$ cat config.mk
export PLATFORM = asap7
export DESIGN_NAME = btn_event_queue
export DESIGN_NICKNAME = d
export VERILOG_FILES = /design/src/rtl/btn_evt_pkg.sv /design/src/rtl/evt_fifo.sv /design/src/rtl/btn_event_queue.sv
export SDC_FILE = /design/constraint.sdc
export NUM_CORES = 1
export LEC_CHECK = 0
export ABC_AREA = 1
export BUFFER_PORTS_ARGS = -buffer_cell BUFx2_ASAP7_75t_R
export CAP_MARGIN = 30
export CORE_UTILIZATION = 29
export CORNER = BC
export DETAILED_ROUTE_END_ITERATION = 10
export PLACE_DENSITY = 0.45
export SYNTH_ARGS = -nofsm -noshare
export SYNTH_HDL_FRONTEND = slang
export SYNTH_SLANG_ARGS = --single-unit
export TNS_END_PERCENT = 30
$ cat constraint.sdc
# times in ps, capacitances in fF
create_clock -name CLK -period 341 [get_ports CLK]
set_input_delay 34.1 -clock CLK [delete_from_list [all_inputs] [get_ports CLK]]
set_output_delay 34.1 -clock CLK [all_outputs]
set_load 1 [all_outputs]
$ cat src/rtl/btn_evt_pkg.sv
// Shared definitions for the button event queue.
// Holds the button-count limit, the event word layout and the event kind encodings.
package btn_evt_pkg;

  localparam int unsigned NBTN_MAX = 16;
  localparam int unsigned EVT_W    = 5;

  localparam logic KIND_PRESS   = 1'b1;
  localparam logic KIND_RELEASE = 1'b0;

  // Event word layout: {kind, idx[3:0]}
  localparam int unsigned EVT_KIND_POS = 4;
  localparam int unsigned EVT_IDX_MSB  = 3;
  localparam int unsigned EVT_IDX_LSB  = 0;

  typedef struct packed {
    logic       kind;
    logic [3:0] idx;
  } evt_t;

endpackage

$ cat src/rtl/evt_fifo.sv
// First-word-fall-through event FIFO.
// Ports:
//   CLK, nRST      clock, synchronous active-low reset
//   wr_en/wr_data  push request and data; a push while full is accepted only with a same-cycle pop
//   rd_en          pop request; ignored while empty
//   rd_data        head entry, 0 while empty
//   count          number of stored entries
//   full, empty    occupancy flags
module evt_fifo
  import btn_evt_pkg::*;
#(
  parameter int unsigned DEPTH = 8
) (
  input  logic                   CLK,
  input  logic                   nRST,
  input  logic                   wr_en,
  input  logic [EVT_W-1:0]       wr_data,
  input  logic                   rd_en,
  output logic [EVT_W-1:0]       rd_data,
  output logic [$clog2(DEPTH):0] count,
  output logic                   full,
  output logic                   empty
);

  localparam int unsigned AW = $clog2(DEPTH);

  logic [EVT_W-1:0] mem_q [DEPTH];
  logic [AW-1:0]    wptr_q, wptr_d;
  logic [AW-1:0]    rptr_q, rptr_d;
  logic [AW:0]      count_q, count_d;
  logic             do_wr, do_rd;

  assign full  = (count_q == (AW+1)'(DEPTH));
  assign empty = (count_q == '0);

  always_comb begin
    do_rd   = rd_en && !empty;
    // Full is writable only when the head leaves in the same cycle.
    do_wr   = wr_en && (!full || do_rd);
    wptr_d  = wptr_q;
    rptr_d  = rptr_q;
    count_d = count_q;
    // Pointers are power-of-two wide so increment wraps naturally.
    if (do_wr) wptr_d = wptr_q + 1'b1;
    if (do_rd) rptr_d = rptr_q + 1'b1;
    if (do_wr && !do_rd) count_d = count_q + 1'b1;
    else if (do_rd && !do_wr) count_d = count_q - 1'b1;
  end

  always_ff @(posedge CLK) begin
    if (!nRST) begin
      wptr_q  <= '0;
      rptr_q  <= '0;
      count_q <= '0;
    end else begin
      wptr_q  <= wptr_d;
      rptr_q  <= rptr_d;
      count_q <= count_d;
    end
  end

  // Storage is not reset; empty gating hides stale contents.
  always_ff @(posedge CLK) begin
    if (do_wr) mem_q[wptr_q] <= wr_data;
  end

  assign rd_data = empty ? '0 : mem_q[rptr_q];
  assign count   = count_q;

endmodule

$ cat src/rtl/btn_event_queue.sv
// Button event queue: captures one-cycle press/release pulses into pending registers,
// arbitrates one event per cycle (presses first, lowest index first) and queues them
// for software in a first-word-fall-through FIFO.
// Ports:
//   CLK, nRST        clock, synchronous active-low reset
//   BOUTN, BOUTP     press / release pulses, one bit per button
//   evt_pop          consume head event (ignored when empty)
//   ovf_clr          clear the sticky overflow flag
//   evt_valid        queue non-empty
//   evt_data         head event {kind, idx}, 0 when empty
//   evt_count        number of queued events
//   overflow         sticky, set when an event is dropped
module btn_event_queue
  import btn_evt_pkg::*;
#(
  parameter int unsigned NBTN  = 11,  // at most NBTN_MAX
  parameter int unsigned DEPTH = 8    // power of two, at least 2
) (
  input  logic                   CLK,
  input  logic                   nRST,
  input  logic [NBTN-1:0]        BOUTN,
  input  logic [NBTN-1:0]        BOUTP,
  input  logic                   evt_pop,
  input  logic                   ovf_clr,
  output logic                   evt_valid,
  output logic [EVT_W-1:0]       evt_data,
  output logic [$clog2(DEPTH):0] evt_count,
  output logic                   overflow
);

  logic [NBTN-1:0] pend_n_q, pend_n_d;
  logic [NBTN-1:0] pend_p_q, pend_p_d;
  logic [NBTN-1:0] grant_n, grant_p;
  logic            gnt_valid;
  evt_t            gnt_evt;
  logic            fifo_wr, fifo_full, fifo_empty, drop;
  logic            ovf_q, ovf_d;

  // Priority arbiter: any pending press beats every pending release.
  always_comb begin
    grant_n   = '0;
    grant_p   = '0;
    gnt_valid = 1'b0;
    gnt_evt   = '0;
    for (int i = 0; i < int'(NBTN); i++) begin
      if (pend_n_q[i] && !gnt_valid) begin
        gnt_valid    = 1'b1;
        grant_n[i]   = 1'b1;
        gnt_evt.kind = KIND_PRESS;
        gnt_evt.idx  = 4'(i);
      end
    end
    for (int i = 0; i < int'(NBTN); i++) begin
      if (pend_p_q[i] && !gnt_valid) begin
        gnt_valid    = 1'b1;
        grant_p[i]   = 1'b1;
        gnt_evt.kind = KIND_RELEASE;
        gnt_evt.idx  = 4'(i);
      end
    end
  end

  always_comb begin
    // Granted bit clears whether or not the FIFO accepted it; new pulses merge.
    pend_n_d = (pend_n_q & ~grant_n) | BOUTN;
    pend_p_d = (pend_p_q & ~grant_p) | BOUTP;
    // At full, a same-cycle pop frees the slot (evt_pop at full implies valid).
    fifo_wr  = gnt_valid && (!fifo_full || evt_pop);
    drop     = gnt_valid && !fifo_wr;
    ovf_d    = ovf_q;
    if (drop) ovf_d = 1'b1;
    else if (ovf_clr) ovf_d = 1'b0;
  end

  always_ff @(posedge CLK) begin
    if (!nRST) begin
      pend_n_q <= '0;
      pend_p_q <= '0;
      ovf_q    <= 1'b0;
    end else begin
      pend_n_q <= pend_n_d;
      pend_p_q <= pend_p_d;
      ovf_q    <= ovf_d;
    end
  end

  evt_fifo #(
    .DEPTH (DEPTH)
  ) u_evt_fifo (
    .CLK     (CLK),
    .nRST    (nRST),
    .wr_en   (fifo_wr),
    .wr_data (gnt_evt),
    .rd_en   (evt_pop),
    .rd_data (evt_data),
    .count   (evt_count),
    .full    (fifo_full),
    .empty   (fifo_empty)
  );

  assign evt_valid = !fifo_empty;
  assign overflow  = ovf_q;

endmodule

==> results.json <==
{
  "run_status": "complete, no violations",
  "synth_area_per_cell_sq_um": 0.129,
  "detail_route.iter0.violations": 36,
  "critical_path_required_ps": 380,
  "route.detailed.drc": 0,
  "crit_path_start_kind": "flip-flop",
  "dieWidth_um": 15.7,
  "drtPass1Iterations": 3,
  "num_antenna_cells": 0,
  "cts.repair_timing.setup_buffer_count": 0,
  "critical_path.max_stage_delay_ps": 51,
  "timing.final.max_slew_violations": 0,
  "critPathCaptureType": "flip-flop",
  "min-delay-path-class": "input port to flip-flop",
  "hold-path-cell-count": 3,
  "drive_gt1_share_pct": 32.1,
  "number_of_storage_elements_in_the_synthesis_netlist": 76,
  "clockRootBuffer": "BUFx4_ASAP7_75t_R",
  "final_cell_area_excluding_filler_cells_sq_um": 62.8,
  "critPathMaxFanout": 7,
  "synthesis.area_sq_um": 54.6,
  "area_delta_synth_final_pct": 15.1,
  "grt_start_max_net_pins": 30,
  "critPathKind": "flip-flop to flip-flop",
  "total_nets_after_synthesis": 449,
  "finalSetupViolations": 0,
  "cts-buffers-inserted": 9,
  "ys.warnings.count": 1,
  "timing_hold_violations_final": 0,
  "routed_via_count_divided_by_cell_count": 6.25,
  "timing.max_cap.violations": 0,
  "wire_per_inst_um": 1.84,
  "routed-wl-m3_um": 527,
  "via_count": 3661,
  "m2Wirelength_um": 463,
  "portBuffers": 36,
  "most_frequent_standard_cell_in_the_layout_excluding_fill_and_tap_cells": "DFFHQNx1_ASAP7_75t_R",
  "tns_ps": 0,
  "gpl.final_weighted_congestion": 0.535,
  "placed_cell_area_sq_um": 59.9,
  "most-common-layout-cells": "DFFHQNx1_ASAP7_75t_R (76), AO21x1_ASAP7_75t_R (57), NAND2x1_ASAP7_75t_R (55), BUFx2_ASAP7_75t_R (55), OA21x2_ASAP7_75t_R (48)",
  "clk_pin_slew_worst_paths_ps": 17,
  "irDropWorstVdd_mv": 3.49,
  "synth.yosys.seq_area_share_pct": 40.6,
  "worst_r2r_endpoint": "u_evt_fifo.count[2]",
  "grt_setup_unrepaired": "no",
  "data_arrival_time_at_the_worst_slack_endpoint_ps": 362,
  "period_needed_ps": 323,
  "rr_startpoint": "pend_n_q[1]",
  "post_synth_num_cell_types": 25,
  "cts.htree.levels": 3,
  "dp_hpwl_um": 791,
  "grt_first_pass_wirelength_um": 1740,
  "post-route-period-util_pct": 94.7,
  "cts_max_path_buffers": 2,
  "first_global_vias": 3570,
  "initial_core_util_pct": 29.6,
  "design.final.nets": 508,
  "postRouteWirelength_um": 1080,
  "antenna_violating_nets_post_route": 0,
  "p_per_area_mw_per_mm2": 17700,
  "die_y_um": 15.7,
  "floorplan.core_area_sq_um": 184,
  "finClkSkew_ps": 2.86,
  "hold_path_startpoint": "ovf_clr",
  "worst-slew-pin-transition_ps": 109,
  "rr_worst_depth": 17,
  "route.m4.wl_um": 50,
  "tritoncts": "done",
  "die_area_sq_um": 247,
  "cts.hold.buffers_added": 15,
  "top_ports": 37,
  "slew_headroom_pct": 66.0,
  "cell_count_after_synthesis": 422,
  "worst_skew_pair.late_latency_ps": 47,
  "achievable-frequency_mhz": 3100,
  "maxUsedRoutingLayer": "M5",
  "p_leak_nw": 37.2,
  "timing.critical_path.slowest_stage_cell": "DFFHQNx1_ASAP7_75t_R",
  "remaining_global_route_overflow": 0,
  "timing.critical_path.cells": "NAND2x2 > NOR2x2 > NAND2x2 > NOR3x2 > NAND3x2 > NOR3x2 > NAND3x2 > NOR2x2 > AOI21x1 > NAND2x1 > INVx1 > FAx1 > INVx1 > AOI21x1 > OAI21x1 > NAND2x1 > NOR2x1",
  "track_usage_pct": 5.62,
  "ff2ff_setup_slack_ps": 18,
  "post_cts_resize_count": 0,
  "cts.sinks": 76,
  "whs_endpoint": "overflow",
  "row_count": 50
}
## power by group
part           total [mW]  internal (mW)  switching (mW)
clock network       0.238          0.124           0.114
logic               0.363          0.181           0.182
registers           0.511          0.453          0.0574
total                1.11          0.759           0.354
## critical path, delay by kind of cell, from the launching register on
family / cells / cell delay (ps)
simple gates: 11 / 176
flops: 1 / 51
compound gates: 3 / 35
buf+inv: 2 / 27
fa+ha+maj: 1 / 20
## metrics by stage
stage / cells / util [%] / hold WS, ps / setup slack, ps / power, mW
6_report: 586 / 34.1 / 5.89 / 17.9 / 1.11
5_1_grt: 586 / 34.1 / 2.68 / 0.961 / 1.15
4_1_cts: 586 / 34.1 / 3.59 / 17.1 / 1.12
3_5_place_dp: 555 / 32.5 / 35.0 / 15.1 / 0.886
3_3_place_gp: 555 / 32.5 / 34.9 / 19.9 / 0.885
2_1_floorplan: 422 / - / 34.0 / 1.65 / 0.820
## synth_stat cells
cell type / count / area share, %
DFFHQNx1_ASAP7_75t_R: 76 / 41
AO21x1_ASAP7_75t_R: 57 / 9.1
NAND2x1_ASAP7_75t_R: 55 / 8.8
OA21x2_ASAP7_75t_R: 48 / 9.0
INVx1_ASAP7_75t_R: 39 / 3.1
NOR2x1_ASAP7_75t_R: 34 / 5.5
OAI21x1_ASAP7_75t_R: 19 / 4.1
AND3x1_ASAP7_75t_R: 18 / 2.9
AND2x2_ASAP7_75t_R: 17 / 2.7
AOI21x1_ASAP7_75t_R: 11 / 2.4
BUFx2_ASAP7_75t_R: 10 / 1.3
AO32x1_ASAP7_75t_R: 7 / 1.5
NOR3x1_ASAP7_75t_R: 5 / 1.5
NAND2x2_ASAP7_75t_R: 4 / 1.1
NAND3x1_ASAP7_75t_R: 4 / 1.2
NOR2x2_ASAP7_75t_R: 4 / 1.1
OR4x1_ASAP7_75t_R: 3 / 0.56
INVx2_ASAP7_75t_R: 2 / 0.21
NAND3x2_ASAP7_75t_R: 2 / 1.1
NOR3x2_ASAP7_75t_R: 2 / 1.1
BUFx6f_ASAP7_75t_R: 1 / 0.27
FAx1_ASAP7_75t_R: 1 / 0.37
OA211x2_ASAP7_75t_R: 1 / 0.21
OA22x2_ASAP7_75t_R: 1 / 0.27
OR5x1_ASAP7_75t_R: 1 / 0.21
## routing by layer
layer	global-route usage (%)	vias to the layer above
M7	0	-
M2	11.9	1977
M3	11.5	120
M1	-	1529
M6	0	0
M5	2.12	0
M4	1.78	35
## state kept, by name (all words and copies together) (netlist names), named ones only
name,flops
overflow,1
pend_n_q,11
pend_p_q,11
u_evt_fifo.count,4
u_evt_fifo.mem_q,40
u_evt_fifo.rptr_q,3
u_evt_fifo.wptr_q,3
## area by class of cell
type / count / area [sq um]
multi-input combinational: 294 / 29.7
fill: 899 / 122
sequential: 76 / 22.2
clock buffer: 16 / 1.79
inverter: 41 / 1.82
timing repair buffer: 59 / 4.42
tap: 100 / 2.92
## kinds of logic after synthesis
family | after synthesis | share of synthesized area [%]
and+or+nand+nor | 149 | 27.6
AOI/OAI and AO/OA | 144 | 26.5
DFF | 76 | 40.6
buffers and inverters | 52 | 4.94
adders and majority gates | 1 | 0.374
## worst max-delay path by stage
stage,slack (ps),end,startpoint,cells past startpoint
after floorplan,2,u_evt_fifo.count[2],pend_n_q[1],17
after global placement,20,u_evt_fifo.count[2],pend_n_q[1],17
after detailed placement,15,u_evt_fifo.count[2],pend_n_q[1],17
after CTS,17,u_evt_fifo.count[2],pend_n_q[1],17
after global routing,1,u_evt_fifo.count[2],pend_n_q[1],17
final,18,u_evt_fifo.count[2],pend_n_q[1],17
(Power assumes the default switching activity.)
